[src/rtl/icache_ctrl_nway_if.sv]
// Fetch/L2/array-side signal bundle for the N-way icache controller.
interface icache_ctrl_nway_if #(
  parameter int unsigned WAYS  = 4,
  parameter int unsigned SETS  = 8,
  parameter int unsigned IDX_W = $clog2(SETS)
);
  logic             icache_read;
  logic [IDX_W-1:0] icache_index;
  logic [WAYS-1:0]  hit;
  logic [WAYS-1:0]  valid;
  logic             flush;
  logic             icache_resp;
  logic             L2_read;
  logic             L2_resp;
  logic [WAYS-1:0]  fill_way;
  logic [WAYS-1:0]  valid_write;
  logic             valid_datain;
  logic [IDX_W-1:0] valid_index;
  logic             busy;

  modport master (
    output icache_read, icache_index, hit, valid, flush, L2_resp,
    input  icache_resp, L2_read, fill_way, valid_write, valid_datain, valid_index, busy
  );

  modport slave (
    input  icache_read, icache_index, hit, valid, flush, L2_resp,
    output icache_resp, L2_read, fill_way, valid_write, valid_datain, valid_index, busy
  );
endinterface

[src/rtl/icache_ctrl_nway.sv]
// N-way set-associative icache controller with tree PLRU, invalid-first victims and a flush walk.
// Optional perf counters (hit_count/miss_count) enabled by defining ICACHE_PERF_CNT_EN.
module icache_ctrl_nway #(
  parameter int unsigned WAYS  = 4,
  parameter int unsigned SETS  = 8,
  parameter int unsigned IDX_W = $clog2(SETS)
) (
  input  logic               clk,
  input  logic               rst,
  icache_ctrl_nway_if.slave  bus
`ifdef ICACHE_PERF_CNT_EN
  ,
  output logic [31:0]        hit_count,
  output logic [31:0]        miss_count
`endif
);

  localparam int unsigned PLRU_W = WAYS - 1;
  localparam int unsigned LEVELS = $clog2(WAYS);

  typedef enum logic [1:0] {S_HIT, S_MISS, S_FILL, S_FLUSH} state_t;

  state_t             state, state_nx;
  logic [IDX_W-1:0]   flush_cnt, flush_cnt_nx;
  logic [IDX_W-1:0]   miss_idx, miss_idx_nx;
  logic [WAYS-1:0]    victim, victim_nx, victim_c;
  logic [PLRU_W-1:0]  plru [SETS];
  logic [PLRU_W-1:0]  plru_row_nx, cur_row;
  logic [IDX_W-1:0]   plru_idx;
  logic               plru_we;
  logic               found;
  int                 node;

  // Lowest set bit wins, which also resolves an illegal multi-hot hit vector.
  function automatic int lowest(input logic [WAYS-1:0] v);
    int r;
    r = 0;
    for (int w = int'(WAYS) - 1; w >= 0; w--) if (v[w]) r = w;
    return r;
  endfunction

  // Point every node on the way's path away from it.
  function automatic logic [PLRU_W-1:0] touch(input logic [PLRU_W-1:0] row, input int way);
    logic [PLRU_W-1:0] r;
    int n, p;
    r = row;
    n = way + int'(PLRU_W);
    for (int l = 0; l < int'(LEVELS); l++) begin
      p = (n - 1) / 2;
      for (int k = 0; k < int'(PLRU_W); k++) if (k == p) r[k] = (n % 2 == 1);
      n = p;
    end
    return r;
  endfunction

  // Victim: first invalid way, else follow the PLRU tree of the requested set.
  always_comb begin
    victim_c = '0;
    found    = 1'b0;
    cur_row  = plru[bus.icache_index];
    node     = 0;
    for (int w = 0; w < int'(WAYS); w++) begin
      if (!found && !bus.valid[w]) begin
        victim_c = WAYS'(1) << w;
        found    = 1'b1;
      end
    end
    if (!found) begin
      for (int l = 0; l < int'(LEVELS); l++) begin
        for (int k = 0; k < int'(PLRU_W); k++) begin
          if (k == node) node = 2 * node + 1 + (cur_row[k] ? 1 : 0);
        end
      end
      victim_c = WAYS'(1) << (node - int'(PLRU_W));
    end
  end

  always_ff @(posedge clk) begin
    if (rst) begin
      state     <= S_FLUSH;
      flush_cnt <= '0;
      miss_idx  <= '0;
      victim    <= '0;
      for (int s = 0; s < int'(SETS); s++) plru[s] <= '0;
    end else begin
      state     <= state_nx;
      flush_cnt <= flush_cnt_nx;
      miss_idx  <= miss_idx_nx;
      victim    <= victim_nx;
      if (plru_we) plru[plru_idx] <= plru_row_nx;
    end
  end

  always_comb begin
    state_nx         = state;
    flush_cnt_nx     = flush_cnt;
    miss_idx_nx      = miss_idx;
    victim_nx        = victim;
    plru_we          = 1'b0;
    plru_idx         = bus.icache_index;
    plru_row_nx      = '0;
    bus.icache_resp  = 1'b0;
    bus.L2_read      = 1'b0;
    bus.fill_way     = '0;
    bus.valid_write  = '0;
    bus.valid_datain = 1'b0;
    bus.valid_index  = bus.icache_index;
    bus.busy         = 1'b0;
    case (state)
      S_HIT: begin
        if (bus.flush) begin
          state_nx = S_FLUSH;
        end else if (bus.icache_read && (|bus.hit)) begin
          bus.icache_resp = 1'b1;
          plru_we         = 1'b1;
          plru_row_nx     = touch(plru[bus.icache_index], lowest(bus.hit));
        end else if (bus.icache_read) begin
          miss_idx_nx = bus.icache_index;
          victim_nx   = victim_c;
          state_nx    = S_MISS;
        end
      end
      S_MISS: begin
        bus.busy        = 1'b1;
        bus.L2_read     = 1'b1;
        bus.fill_way    = victim;
        bus.valid_index = miss_idx;
        if (bus.L2_resp) state_nx = S_FILL;
      end
      S_FILL: begin
        bus.busy         = 1'b1;
        bus.valid_write  = victim;
        bus.valid_datain = 1'b1;
        bus.valid_index  = miss_idx;
        plru_we          = 1'b1;
        plru_idx         = miss_idx;
        plru_row_nx      = touch(plru[miss_idx], lowest(victim));
        state_nx         = S_HIT;
      end
      S_FLUSH: begin
        bus.busy        = 1'b1;
        bus.valid_write = '1;
        bus.valid_index = flush_cnt;
        plru_we         = 1'b1;
        plru_idx        = flush_cnt;
        if (flush_cnt == IDX_W'(SETS - 1)) begin
          flush_cnt_nx = '0;
          state_nx     = S_HIT;
        end else begin
          flush_cnt_nx = flush_cnt + IDX_W'(1);
        end
      end
      default: state_nx = S_FLUSH;
    endcase
  end

`ifdef ICACHE_PERF_CNT_EN
  logic after_fill;

  // Responses right after FILL are the tail of a miss, not hits.
  always_ff @(posedge clk) begin
    if (rst) begin
      hit_count  <= '0;
      miss_count <= '0;
      after_fill <= 1'b0;
    end else begin
      after_fill <= (state == S_FILL);
      if (bus.icache_resp && !after_fill) hit_count <= hit_count + 32'(1);
      if (state == S_HIT && state_nx == S_MISS) miss_count <= miss_count + 32'(1);
    end
  end
`endif

endmodule

[src/flat_wrapper.sv]
// flat-port wrapper written by rule: the top's interface ports become plain ports
module icache_ctrl_nway_flat 
#(
  parameter int unsigned WAYS  = 4,
  parameter int unsigned SETS  = 8,
  parameter int unsigned IDX_W = $clog2(SETS)
)
  (clk, rst, bus_icache_read, bus_icache_index, bus_hit, bus_valid, bus_flush, bus_L2_resp, bus_icache_resp, bus_L2_read, bus_fill_way, bus_valid_write, bus_valid_datain, bus_valid_index, bus_busy);
  icache_ctrl_nway_if #(.WAYS(WAYS), .SETS(SETS), .IDX_W(IDX_W)) bus_i ();
  input  logic clk;
  input  logic rst;
  input wire logic [$bits(bus_i.icache_read)-1:0] bus_icache_read;
  input wire logic [$bits(bus_i.icache_index)-1:0] bus_icache_index;
  input wire logic [$bits(bus_i.hit)-1:0] bus_hit;
  input wire logic [$bits(bus_i.valid)-1:0] bus_valid;
  input wire logic [$bits(bus_i.flush)-1:0] bus_flush;
  input wire logic [$bits(bus_i.L2_resp)-1:0] bus_L2_resp;
  output wire logic [$bits(bus_i.icache_resp)-1:0] bus_icache_resp;
  output wire logic [$bits(bus_i.L2_read)-1:0] bus_L2_read;
  output wire logic [$bits(bus_i.fill_way)-1:0] bus_fill_way;
  output wire logic [$bits(bus_i.valid_write)-1:0] bus_valid_write;
  output wire logic [$bits(bus_i.valid_datain)-1:0] bus_valid_datain;
  output wire logic [$bits(bus_i.valid_index)-1:0] bus_valid_index;
  output wire logic [$bits(bus_i.busy)-1:0] bus_busy;
  assign bus_i.icache_read = bus_icache_read;
  assign bus_i.icache_index = bus_icache_index;
  assign bus_i.hit = bus_hit;
  assign bus_i.valid = bus_valid;
  assign bus_i.flush = bus_flush;
  assign bus_i.L2_resp = bus_L2_resp;
  assign bus_icache_resp = bus_i.icache_resp;
  assign bus_L2_read = bus_i.L2_read;
  assign bus_fill_way = bus_i.fill_way;
  assign bus_valid_write = bus_i.valid_write;
  assign bus_valid_datain = bus_i.valid_datain;
  assign bus_valid_index = bus_i.valid_index;
  assign bus_busy = bus_i.busy;
  icache_ctrl_nway #(.WAYS(WAYS), .SETS(SETS), .IDX_W(IDX_W)) u_core (.clk(clk), .rst(rst), .bus(bus_i));
endmodule
[config.mk]
export PLATFORM = asap7
export DESIGN_NAME = icache_ctrl_nway_flat
export DESIGN_NICKNAME = d
export VERILOG_FILES = /design/src/rtl/icache_ctrl_nway_if.sv /design/src/rtl/icache_ctrl_nway.sv /design/src/flat_wrapper.sv
export SDC_FILE = /design/constraint.sdc
export NUM_CORES = 1
export LEC_CHECK = 0
export ABC_AREA = 1
export BUFFER_PORTS_ARGS = -buffer_cell BUFx3_ASAP7_75t_R
export CELL_PAD_IN_SITES_DETAIL_PLACEMENT = 1
export CELL_PAD_IN_SITES_GLOBAL_PLACEMENT = 1
export CORE_UTILIZATION = 50
export CORNER = BC
export CTS_CLUSTER_SIZE = 40
export DETAILED_ROUTE_END_ITERATION = 8
export GPL_TIMING_DRIVEN = 0
export PLACE_DENSITY_LB_ADDON = 0.1
export SLEW_MARGIN = 40
export SYNTH_ARGS = -nofsm -noshare
export SYNTH_HDL_FRONTEND = slang
export SYNTH_SLANG_ARGS = --single-unit
[constraint.sdc]
# times in ps, capacitances in fF
create_clock -name clk -period 480 [get_ports clk]
set_clock_uncertainty 20 [all_clocks]
set_input_delay 48 -clock clk [delete_from_list [all_inputs] [get_ports clk]]
set_output_delay 48 -clock clk [all_outputs]
set_load 5 [all_outputs]
# Word-level counts from Yosys, hierarchy flattened
# Memories as Yosys holds them, arrays and structs flattened. A register that Yosys moved wholly into a read port is not among the register bits.
# Cells that the tools add are included.
# classes
mux	77
n_bitwise	10
n_addsub	23
n_eq_ne	24
reduce_logical	22
shift	1
# op_table
op	n
32-bit two-way mux	14
2-bit by 32-bit == test with 1-bit output, first input constant	6
3-bit by 32-bit == test with 1-bit output, first input constant	6
32-bit by 2-bit adder with 32-bit output, second input constant	5
32-bit adder	5
32-bit zero test	5
32-bit by 1-bit adder with 32-bit output	4
32-bit by 2-bit subtractor with 32-bit output, second input constant	4
32-bit by 3-bit adder with 32-bit output, second input constant	2
2-bit by 32-bit adder with 32-bit output, first input constant	1
1-bit two-way mux	32
1-bit by 32-bit << shifter with 4-bit output, first input constant	1
32-bit by 3-bit subtractor with 32-bit output, second input constant	1
2-bit two-way mux	13
3-bit two-way mux	7
4-bit two-way mux	5
3-bit one-hot mux with 2 select lines	3
2-bit == test, second input constant	6
1-bit bitwise AND	8
2-bit one-hot mux with 4 select lines	1
4-bit one-hot mux with 2 select lines	1
4-bit AND reduction	2
3-bit != test, second input constant	2
3-bit OR reduction	2
12 further kinds	21
# word_totals
wordCells	162
mem_count	1
regBits	12
ramBits	24
# memory_table
memory	depth	word_bits	read_ports	rd_ports_with_merged_regs	wr	line_no	rtl
u_core.plru	8	3	2	1	8	icache_ctrl_nway.sv:27	logic [PLRU_W-1:0] plru [SETS];

# Longest topological paths before layout
# Gate-level depths: netlist of run 1.
# logic_depth
ltp_word	29
depth_mapped	10
mapped_depth_nobuf	10

# Worst setup path before layout of run 1
# OpenSTA, ideal clock, no wires.
# synth_path
path_type	register to register
from	reg u_core.state[0]
to	mem u_core.plru[5][1] in the netlist's numbering
t_arrival_ps	194.1
stages_incl_launch_ff	10
setup_slack_ps	251.4
path_cell_list	DFFHQNx1 -> INVx4 -> NOR2x2 -> NAND2x2 -> INVx2 -> NOR2x2 -> NOR3x1 -> AOI21x1 -> NAND2x1 -> OAI21x1
# synth_rtl
element	line_no	rtl
start: declaration	icache_ctrl_nway.sv:23	state_t state, state_nx;
start signal: assignment	icache_ctrl_nway.sv:86	state <= state_nx;
end: declaration	icache_ctrl_nway.sv:27	

# Final worst setup path of run 1
# layout_path
from	reg u_core.state[0]
to	out bus_valid_index[1]
# layout_via
elab_chain_cells	3
word_cells_on_any_way	5
# layout_lines
element	line_no	rtl
2-bit by 1-bit == test with 1-bit output or 2-bit == test (tied branches)	icache_ctrl_nway.sv:109	case (state)
2-bit OR reduction (no source line)	n/a	
3-bit one-hot mux with 2 select lines (*)	icache_ctrl_nway.sv:109	
end: declaration	flat_wrapper.sv:23	output wire logic [$bits(bus_i.valid_index)-1:0] bus_valid_index;
# Mark *: on every way between the ends. The rest lies on a longest branch, timed or not.

==> results by group, run 1 <==
Logic synthesis
  – Largest family of logic cells by synthesized area: simple AND/OR/NAND/NOR gates
  – Seq/Total Area, Yosys: 0.2760
  – Simple-gate share of the synthesized area: 0.3224
  – Top cell type's share of synthesized area: 0.2760
  – Largest area contributor in the netlist: DFFHQNx1
  – Syn Nets: 366
  – Compound-Gate Fraction of Synth Area: 0.3068
  – Avg Cell Area, Syn: 0.1177 um2
  – Synthesized instance count: 350
  – Xor-xnor portion of the synthesized cell area: 0
  – Cell Area, Synth: 41.20 um2
  – Adder-Cell Fraction of Synth Area: 0
  – Syn. warnings: 1
  – Synth unique cells: 28
  – Dominant cells by area after synthesis: DFFHQNx1, OAI21x1, NAND2x1
  – Seq cells post-synth: 39

Min path
  – Worst Hold Class: in2reg

STA
  – Final period demand of the worst path: 287.5 ps
  – Final Hold Fails: 0
  – Worst slew pin tran: 77.09 ps
  – Ratio of final minimum period to clock period: 0.5990
  – Slew Viols, Final: 0
  – Worst relative slew slack: 0.7591
  – Finish-stage setup viols: 0
  – Aggregate negative setup slack: 0 ps
  – Fmax: 3478 MHz
  – RSZ-0062 raised after global routing: no
  – Hold Slack: 0.7946 ps

Drt
  – Vias per Instance: 6.558
  – Initial DRC count: 46
  – Via Count: 2951
  – Drt first pass iters: 3
  – DRC violations left: 0
  – Routed len/inst: 1.958 um
  – Final ANT Viol Nets: 0
  – Final wirelength: 881 um

Layout
  – # diodes: 0
  – Most frequent cells in the layout: INVx1, NAND2x1, OAI21x1
  – Share of cells above drive strength 1: 0.2292
  – Multi-input gate area: 25.92 um2
  – Commonest non-fill, non-tap cell in the layout: INVx1
  – Area growth from synthesis to layout: 12.00%
  – Reg area: 11.37 um2
  – FILL cells: 647
  – Share of the core filled with cells: 0.5743
  – Layout Nets: 399
  – Final instance area: 46.15 um2

Pwr
  – Net Sw Frac: 0.4718
  – Pwr per Cell Area: 10130 mW/mm2
  – VDD IR max: 0.002050 V
  – Combinational power share: 0.524
  – Final Power: 0.4674 mW
  – Cell leakage power: 28.47 nW
  – Sequential share of power: 0.316
  – NetSw: 0.2205 mW
  – Clock network fraction of total power: 0.161
  – Internal: 0.2469 mW

Place
  – GP Congestion: 0.5568
  – Port-buffer cells: 26
  – Post-DP HPWL: 727.9 um
  – Post-placement cell area: 45.40 um2

Setup path
  – Maximum fanout along the worst path: 9
  – CP startpoint kind: flip-flop
  – Worst path bufs/invs: 2
  – Req. time, crit path: 412 ps
  – CP max stage cell: DFFHQNx1
  – Setup CP Type: reg2out
  – Worst path top cell family by delay: flip-flops
  – Critical Path, Cell by Cell: NOR2x2 -> NAND2x1 -> INVx1 -> AO221x1 -> BUFx3
  – CP max stage delay: 64 ps
  – CP endpoint kind: output pin
  – WP data arrival: 220 ps

Die
  – Die Ht: 11.08 um
  – # IOs: 31
  – Die area: 122.7 um2
  – Chip width: 11.08 um
  – # rows: 33
  – Initial Utilization: 0.5128
  – CORE AREA: 80.35 um2

CTS
  – H-tree level count: 2
  – Resized Gates After CTS: 0
  – Clock net sink count: 39
  – CTS root buf: BUFx2
  – CTS max path bufs: 2
  – CTS buffer count: 5
  – Later-pin clock latency in the skew report: 41 ps
  – Post-CTS setup buffer count: 0
  – CTS tree: built
  – Reg clk slew, reported paths: 28 ps
  – Post-CTS Hold Buffers: 0

Flow run
  – Max-Cap Viols: 0

GRT
  – Grt total ovfl: 0
  – Gr usage total: 0.09176
  – Largest net degree at the start of global routing: 12
  – First-pass GRT wire length: 1431 um
  – Vias in the first global route: 3007

Outcome
  – Outcome: completed
logic make-up after synthesis:
kind of cell	count (synthesis)
AOI/OAI and AO/OA	111
buffers and inverters	74
DFF	39
and+or+nand+nor	126
worst paths after layout:
| kind | start | end | slack [ps] | depth (start not counted) |
|---|---|---|---|---|
| max | u_core.state[0] | bus_valid_index[1] | 192 | 5 |
| min | bus_flush | u_core.state[1] | 0.8 | 3 |
| max reg2reg | u_core.state[0] | u_core.plru[5][2] | 228 | 8 |
| min reg2reg | u_core.plru[5][0] | u_core.plru[5][0] | 17 | 1 |
synthesized netlist by cell type, drive strengths merged:
cell    count
NAND2      54
DFFHQN     39
AO221       3
AND4        1
AOI221      1
NOR2       35
AO21       14
AOI211      1
AOI22       1
AND3        8
NOR3        5
AND2        7
BUF        11
OR4         4
OA21       11
OA211       1
INV        63
NAND3      12
OAI21      49
AOI21      30
tightest hold or removal path: cells and delay by family:
family                 cells  cell delay (ps)
AO/OA/AOI/OAI              1                6
buffers and inverters      1               11
AND/OR/NAND/NOR            1                8
state kept, by name, indices dropped and copies added (netlist names), named ones only:
register	count
u_core.flush_cnt	3
u_core.miss_idx	3
u_core.plru	24
u_core.state	2
u_core.victim	4
power groups by stage:
stage	registers [mW]	logic (mW)	clock network, mW
global placement	0.152	0.243	0
CTS	0.148	0.247	0.0758
floorplan	0.152	0.203	0
detailed placement	0.153	0.246	0
finish	0.148	0.245	0.0751
global route	0.148	0.255	0.0793
through the flow:
step / setup slack [ps] / cells
final: 192.5 / 450
after global routing: 183.4 / 450
after global placement: 235.3 / 442
after CTS: 190.6 / 450
after detailed placement: 233.4 / 442
after floorplan: 251.4 / 350
final cells by class:
| class | count | area share |
|---|---|---|
| well taps | 66 | 0.04171 |
| clock buffers | 8 | 0.01611 |
| flip-flops and latches | 39 | 0.2464 |
| repair buffers | 26 | 0.04929 |
| multi-input cells | 237 | 0.5618 |
| inverters | 63 | 0.06351 |
| plain buffers | 11 | 0.02117 |
routing by layer:
layer / wire [um] / GRT usage / vias up
M5: 22 / 0.02184 / 0
M1: - / - / 1197
M2: 384 / 0.2191 / 1639
M6: 0 / 0 / 0
M4: 38 / 0.01708 / 25
M3: 436 / 0.1857 / 90
M7: 0 / 0 / -
Power figures use the tool's default switching activity.
==> inputs of run 2 (changes only) <==
--- a/config.mk
+++ b/config.mk
@@ -9,7 +9,7 @@
 export BUFFER_PORTS_ARGS = -buffer_cell BUFx3_ASAP7_75t_R
 export CELL_PAD_IN_SITES_DETAIL_PLACEMENT = 1
 export CELL_PAD_IN_SITES_GLOBAL_PLACEMENT = 1
-export CORE_UTILIZATION = 50
+export CORE_UTILIZATION = 42
 export CORNER = BC
 export CTS_CLUSTER_SIZE = 40
 export DETAILED_ROUTE_END_ITERATION = 8
==> constraint.sdc (replaced) <==
# times in ps, capacitances in fF
create_clock -name clk -period 260 [get_ports clk]
set_clock_uncertainty 20 [all_clocks]
set_input_delay 26 -clock clk [delete_from_list [all_inputs] [get_ports clk]]
set_output_delay 26 -clock clk [all_outputs]
set_load 5 [all_outputs]
==> run 2 against run 1 <==
Against the previous run:
- sequential cell count is the same
- core utilization shrank 7.8 points
- final cell count grew 4.9%
- critical endpoint unchanged
- setup slack lost 180 ps
- largest cell class unchanged
- via count grew 3.2%
- largest power group unchanged
==> results by group, run 2 (synthesis results as in run 1) <==
Min path
  – HP Start: bus_icache_index[2]
  – Worst Hold Class: in2reg

Setup path
  – Reg2Reg Depth: 9 (+1)
  – Worst path top cell family by delay: flip-flops
  – Critical path depth in cells: 5 (unchanged)
  – CP endpoint kind: output pin
  – Maximum fanout along the worst path: 9 (unchanged)
  – CP max stage cell: DFFHQNx2
  – Critical Path, Cell by Cell: NOR2x2 -> NAND2x1 -> INVx1 -> AO221x1 -> BUFx3
  – Critical Path Start: u_core.state[1]
  – Crit path to: bus_valid_index[1]
  – Setup CP Type: reg2out
  – Worst path bufs/invs: 2 (unchanged)
  – FF-to-FF setup slack: 21 ps (-207 ps)
  – CP startpoint kind: flip-flop
  – Reg2Reg Capture Point: u_core.plru[3][2]
  – CP max stage delay: 59 ps (-6 ps)
  – WP data arrival: 206 ps (-14 ps)
  – Critical register-to-register path startpoint: u_core.state[1]
  – Req. time, crit path: 214 ps (-198 ps)

Place
  – Post-DP HPWL: 738.7 um (+1.5%)
  – Port-buffer cells: 26 (unchanged)
  – GP Congestion: 0.5382 (-3.3%)
  – Inst Count DP: 448 (+1.4%)

STA
  – RSZ-0062 raised after global routing: no
  – Fmax: 3974 MHz
  – Slew Viols, Final: 0 (unchanged)
  – Ratio of final minimum period to clock period: 0.9677
  – Aggregate negative setup slack: 0 ps (unchanged)
  – Worst relative slew slack: 0.7616 (+0.002509)
  – Worst slew pin tran: 76.29 ps (-0.8030 ps)
  – Final Hold Fails: 0 (unchanged)
  – Final period demand of the worst path: 251.6 ps
  – Finish-stage setup viols: 0 (unchanged)

Layout
  – Final Instance Count excl. Fillers: 472 (+4.9%)
  – Area growth from synthesis to layout: 15.00%
  – Regs by FF count: u_core.plru (24), u_core.victim (4)
  – # diodes: 0 (unchanged)
  – FILL cells: 711 (+9.9%)
  – Most frequent cells in the layout: INVx1, NAND2x1, OAI21x1
  – Layout Nets: 417 (+4.5%)
  – Commonest non-fill, non-tap cell in the layout: INVx1
  – Number of flip-flops in the largest register: 24 (unchanged)
  – Share of cells above drive strength 1: 0.2650 (+0.03583)
  – Biggest register: u_core.plru

GRT
  – Gr usage total: 0.08422 (-0.007547)
  – Vias in the first global route: 2989 (-0.60%)
  – Grt total ovfl: 0 (unchanged)
  – First-pass GRT wire length: 1478 um (+3.3%)
  – Largest net degree at the start of global routing: 11 (-1)

Outcome
  – Outcome: completed

Flow run
  – Max-Cap Viols: 0 (unchanged)

Pwr
  – Cell leakage power: 29.31 nW (+3.0%)
  – Final Power: 0.8388 mW (+79%)
  – VDD IR max: 0.003787 V (+85%)
  – Pwr per Cell Area: 17700 mW/mm2 (+75%)

CTS
  – CTS max path bufs: 2 (unchanged)
  – H-tree level count: 2 (unchanged)
  – Clock net sink count: 39 (unchanged)
  – CTS tree: built
  – CTS root buf: BUFx2
  – Later-pin clock latency in the skew report: 39 ps (about the same)
  – Reg clk slew, reported paths: 25 ps (-3 ps)
  – CTS buffer count: 5 (unchanged)

Die
  – # IOs: 31 (unchanged)
  – # rows: 36 (+9.1%)
  – Chip width: 11.90 um (+7.5%)
  – Die area: 141.7 um2 (+15%)
  – Initial Utilization: 0.4313 (-0.08148)
  – CORE AREA: 95.53 um2 (+19%)
  – Die Ht: 11.90 um (+7.5%)

Drt
  – Via Count: 3045 (+3.2%)
  – Final wirelength: 906 um (+2.8%)
  – Final ANT Viol Nets: 0 (unchanged)
  – DRC violations left: 0 (unchanged)
  – Vias per Instance: 6.451 (-1.6%)
  – Routed len/inst: 1.919 um (-2.0%)
  – Initial DRC count: 18 (-61%)
  – Drt first pass iters: 2 (-1)
## run 2: cell count changes in the layout (fill, tap and decap cells not counted), sizes merged
| cell | change |
|---|---|
| BUF | +16 |
## run 2: worst min path at each step
stage,endpoint,cells after the start,slack [ps]
finish,u_core.miss_idx[2],3,5
global route,u_core.miss_idx[2],3,5
CTS,u_core.miss_idx[2],3,4
detailed placement,u_core.plru[2][0],1,16
global placement,u_core.plru[5][0],1,16
floorplan,u_core.state[1],2,10
## run 2: layout make-up
cell class,instances,area (um2),share of cell area
Buffer,11,0.9769,0.02062
Clock buffer,6,0.4374,0.009231
Multi-Input combinational cell,237,25.92,0.5471
Inverter,63,2.931,0.06185
Sequential cell,39,11.40,0.2406
Timing Repair Buffer,44,3.616,0.07631
Tap cell,72,2.100,0.04431
## run 2: report_power, final
part / leakage (nW) / switching, mW / internal, mW
clock: 0.261 / 0.0720 / 0.0311
sequential: 6.39 / 0.0176 / 0.253
combinational: 22.7 / 0.315 / 0.150
## run 2: timing repair
| item | in CTS | in global routing |
|---|---|---|
| setup endpoints to repair | 1 | 1 |
| hold buffers | 16 | 0 |
| pin swaps | 0 | 0 |
| setup buffers | 0 | 2 |
| gates resized for setup | 2 | 0 |
| hold endpoints to repair | 13 | 0 |
## run 2: per-stage QoR
step                instance area, um2  setup WS [ps]  utilization  hold slack (ps)
floorplan                        41.20          31.40            -            9.607
global placement                 45.58          14.16       0.4771            16.01
detailed placement               45.58          12.52       0.4771            16.37
CTS                              47.21          5.381       0.4942            4.141
global route                     47.39          1.609       0.4960            4.792
finish                           47.39          8.394       0.4960            5.067
## run 2: routing by layer
metal | GRT usage | routed length, um | up-vias
M1 | - | - | 1231
M2 | 0.2072 | 401 | 1683
M3 | 0.1654 | 444 | 105
M4 | 0.01417 | 38 | 26
M5 | 0.02186 | 22 | 0
M6 | 0 | 0 | 0
M7 | 0 | 0 | -
## run 2: worst min-delay path, delay by kind of cell
kind            cells  cell delay (ps)
compound gates      2               33
buf+inv             1               18
==> inputs of run 3 (changes only) <==
--- a/config.mk
+++ b/config.mk
@@ -9,6 +9,7 @@
 export BUFFER_PORTS_ARGS = -buffer_cell BUFx3_ASAP7_75t_R
 export CELL_PAD_IN_SITES_DETAIL_PLACEMENT = 1
 export CELL_PAD_IN_SITES_GLOBAL_PLACEMENT = 1
+export CORE_ASPECT_RATIO = 1.2
 export CORE_UTILIZATION = 42
 export CORNER = BC
 export CTS_CLUSTER_SIZE = 40
==> run 3 against run 2 <==
Against the previous run:
- core utilization is 1.7 points higher
- die area up 0.11%
- routed wire length shrank 0.22%
- via count shrank 3.7%
- critical path depth increased by 4
- clock-buffer cell count rose by 2
- global-route usage fell by 0.35 points
- sequential share of layout area down 0.50 points
- fmax rose by 1.3%
==> results by group, run 3 (synthesis results as in run 1) <==
Drt
  – Initial DRC count: 41 (+23)
  – DRC violations left: 0 (unchanged)
  – Drt first pass iters: 3 (+1)
  – Routed len/inst: 1.876 um (-2.3%)
  – Vias per Instance: 6.083 (-5.7%)
  – Via Count: 2932 (-3.7%)
  – Final ANT Viol Nets: 0 (unchanged)
  – Final wirelength: 904 um (-0.22%)

Pwr
  – Pwr per Cell Area: 19010 mW/mm2 (+7.4%)
  – Cell leakage power: 30.18 nW (+3.0%)
  – Final Power: 0.9200 mW (+9.7%)
  – VDD IR max: 0.004221 V (+11%)

CTS
  – Later-pin clock latency in the skew report: 41 ps (+2 ps)
  – CTS tree: built
  – Clock net sink count: 39 (unchanged)
  – H-tree level count: 2 (unchanged)
  – CTS max path bufs: 2 (unchanged)
  – CTS buffer count: 5 (unchanged)
  – Reg clk slew, reported paths: 29 ps (+4 ps)
  – CTS root buf: BUFx2

Layout
  – Area growth from synthesis to layout: 17.45%
  – Regs by FF count: u_core.plru (24), u_core.victim (4)
  – Reg area: 11.40 um2 (unchanged)
  – Share of cells above drive strength 1: 0.2723 (+0.007277)
  – Commonest non-fill, non-tap cell in the layout: INVx1
  – Share of the core filled with cells: 0.5127 (+0.01663)
  – Final instance area: 48.39 um2 (+2.1%)
  – # diodes: 0 (unchanged)
  – Final Instance Count excl. Fillers: 482 (+2.1%)
  – Biggest register: u_core.plru
  – Number of flip-flops in the largest register: 24 (unchanged)
  – FILL cells: 735 (+3.4%)
  – Layout Nets: 419 (+0.48%)
  – Multi-input gate area: 25.92 um2 (unchanged)
  – Most frequent cells in the layout: INVx1, NAND2x1, OAI21x1

STA
  – Aggregate negative setup slack: 0 ps (unchanged)
  – RSZ-0062 raised after global routing: no
  – Worst slew pin tran: 74.08 ps (-2.207 ps)
  – Ratio of final minimum period to clock period: 0.9554 (-0.01236)
  – Final period demand of the worst path: 248.4 ps (-3.214 ps)
  – Final Hold Fails: 0 (unchanged)
  – Hold Slack: 4.453 ps (-0.6140 ps)
  – Fmax: 4026 MHz (+1.3%)
  – Worst relative slew slack: 0.7685 (+0.006896)
  – Slew Viols, Final: 0 (unchanged)
  – Finish-stage setup viols: 0 (unchanged)
  – Final Worst Setup Slack: 11.61 ps (+3.214 ps)

Setup path
  – Req. time, crit path: 269 ps (+55 ps)
  – Maximum fanout along the worst path: 10 (+1)
  – CP startpoint kind: flip-flop
  – WP data arrival: 257 ps (+52 ps)
  – Setup CP Type: reg2reg
  – CP endpoint kind: flip-flop

Place
  – Inst Count DP: 454 (+1.3%)
  – Post-placement cell area: 45.75 um2 (+0.38%)
  – Port-buffer cells: 26 (unchanged)
  – DP Worst Slack: 11.78 ps (-0.7378 ps)
  – Post-DP HPWL: 735.5 um (-0.43%)
  – GP Congestion: 0.5191 (-3.5%)

GRT
  – Vias in the first global route: 3017 (+0.94%)
  – Grt total ovfl: 0 (unchanged)
  – First-pass GRT wire length: 1442 um (-2.4%)
  – Largest net degree at the start of global routing: 13 (+2)
  – Gr usage total: 0.08069 (-0.003532)

Die
  – Die Ht: 12.85 um (+7.9%)
  – # rows: 39 (+8.3%)
  – Initial Utilization: 0.4365 (+0.005196)
  – Chip width: 11.04 um (-7.2%)
  – # IOs: 31 (unchanged)
  – Die area: 141.9 um2 (+0.11%)
  – CORE AREA: 94.39 um2 (-1.2%)

Min path
  – Worst Hold Class: in2reg

Outcome
  – Outcome: completed

Flow run
  – Max-Cap Viols: 0 (unchanged)
-- run 3: area by class of cell --
class                           count  area share
Multi-Input combinational cell    237      0.5357
Sequential cell                    39      0.2356
Timing Repair Buffer               46     0.07954
Inverter                           63     0.06056
Tap cell                           78     0.04700
Clock buffer                        8     0.02139
Buffer                             11     0.02019
-- run 3: repair_timing --
action | CTS | global route
hold buffers | 16 | 0
endpoints found under the hold margin | 14 | 0
gates resized for setup | 2 | 0
setup endpoints to repair | 1 | 1
setup buffers | 0 | 4
-- run 3: final timing paths --
check                           start                 to  slack (ps)  cells after the start
setup / recovery      u_core.state[1]  u_core.plru[7][2]          12                      9
hold / removal    bus_icache_index[2]          flip-flop           4                      3
setup reg to reg      u_core.state[1]  u_core.plru[7][2]          12                      9
hold reg to reg     u_core.plru[5][0]  u_core.plru[5][0]          17                      1
-- run 3: worst max-delay path: stages (launching register included) --
cell	delay, ps
DFFHQNx2	57
BUFx6f	19
BUFx4f	18
NAND2x1	12
OAI21x1	14
NOR2x2	21
NOR3x1	29
AOI21x1	22
NAND2x1	12
OAI21x1	7
-- run 3: power breakdown --
part	leakage [nW]	internal, mW	switching [mW]
Sequential	6.39	0.253	0.0175
Combinational	22.9	0.156	0.315
Clock	0.848	0.0956	0.0825
Total	30.2	0.505	0.415
-- run 3: metal layers --
| layer | track usage | share of wire | routed length (um) |
|---|---|---|---|
| M2 | 0.1602 | 0.38 | 342 |
| M3 | 0.1915 | 0.56 | 504 |
| M4 | 0.01639 | 0.040 | 36 |
| M5 | 0.01784 | 0.023 | 21 |
| M6 | 0 | 0 | 0 |
| M7 | 0 | 0 | 0 |
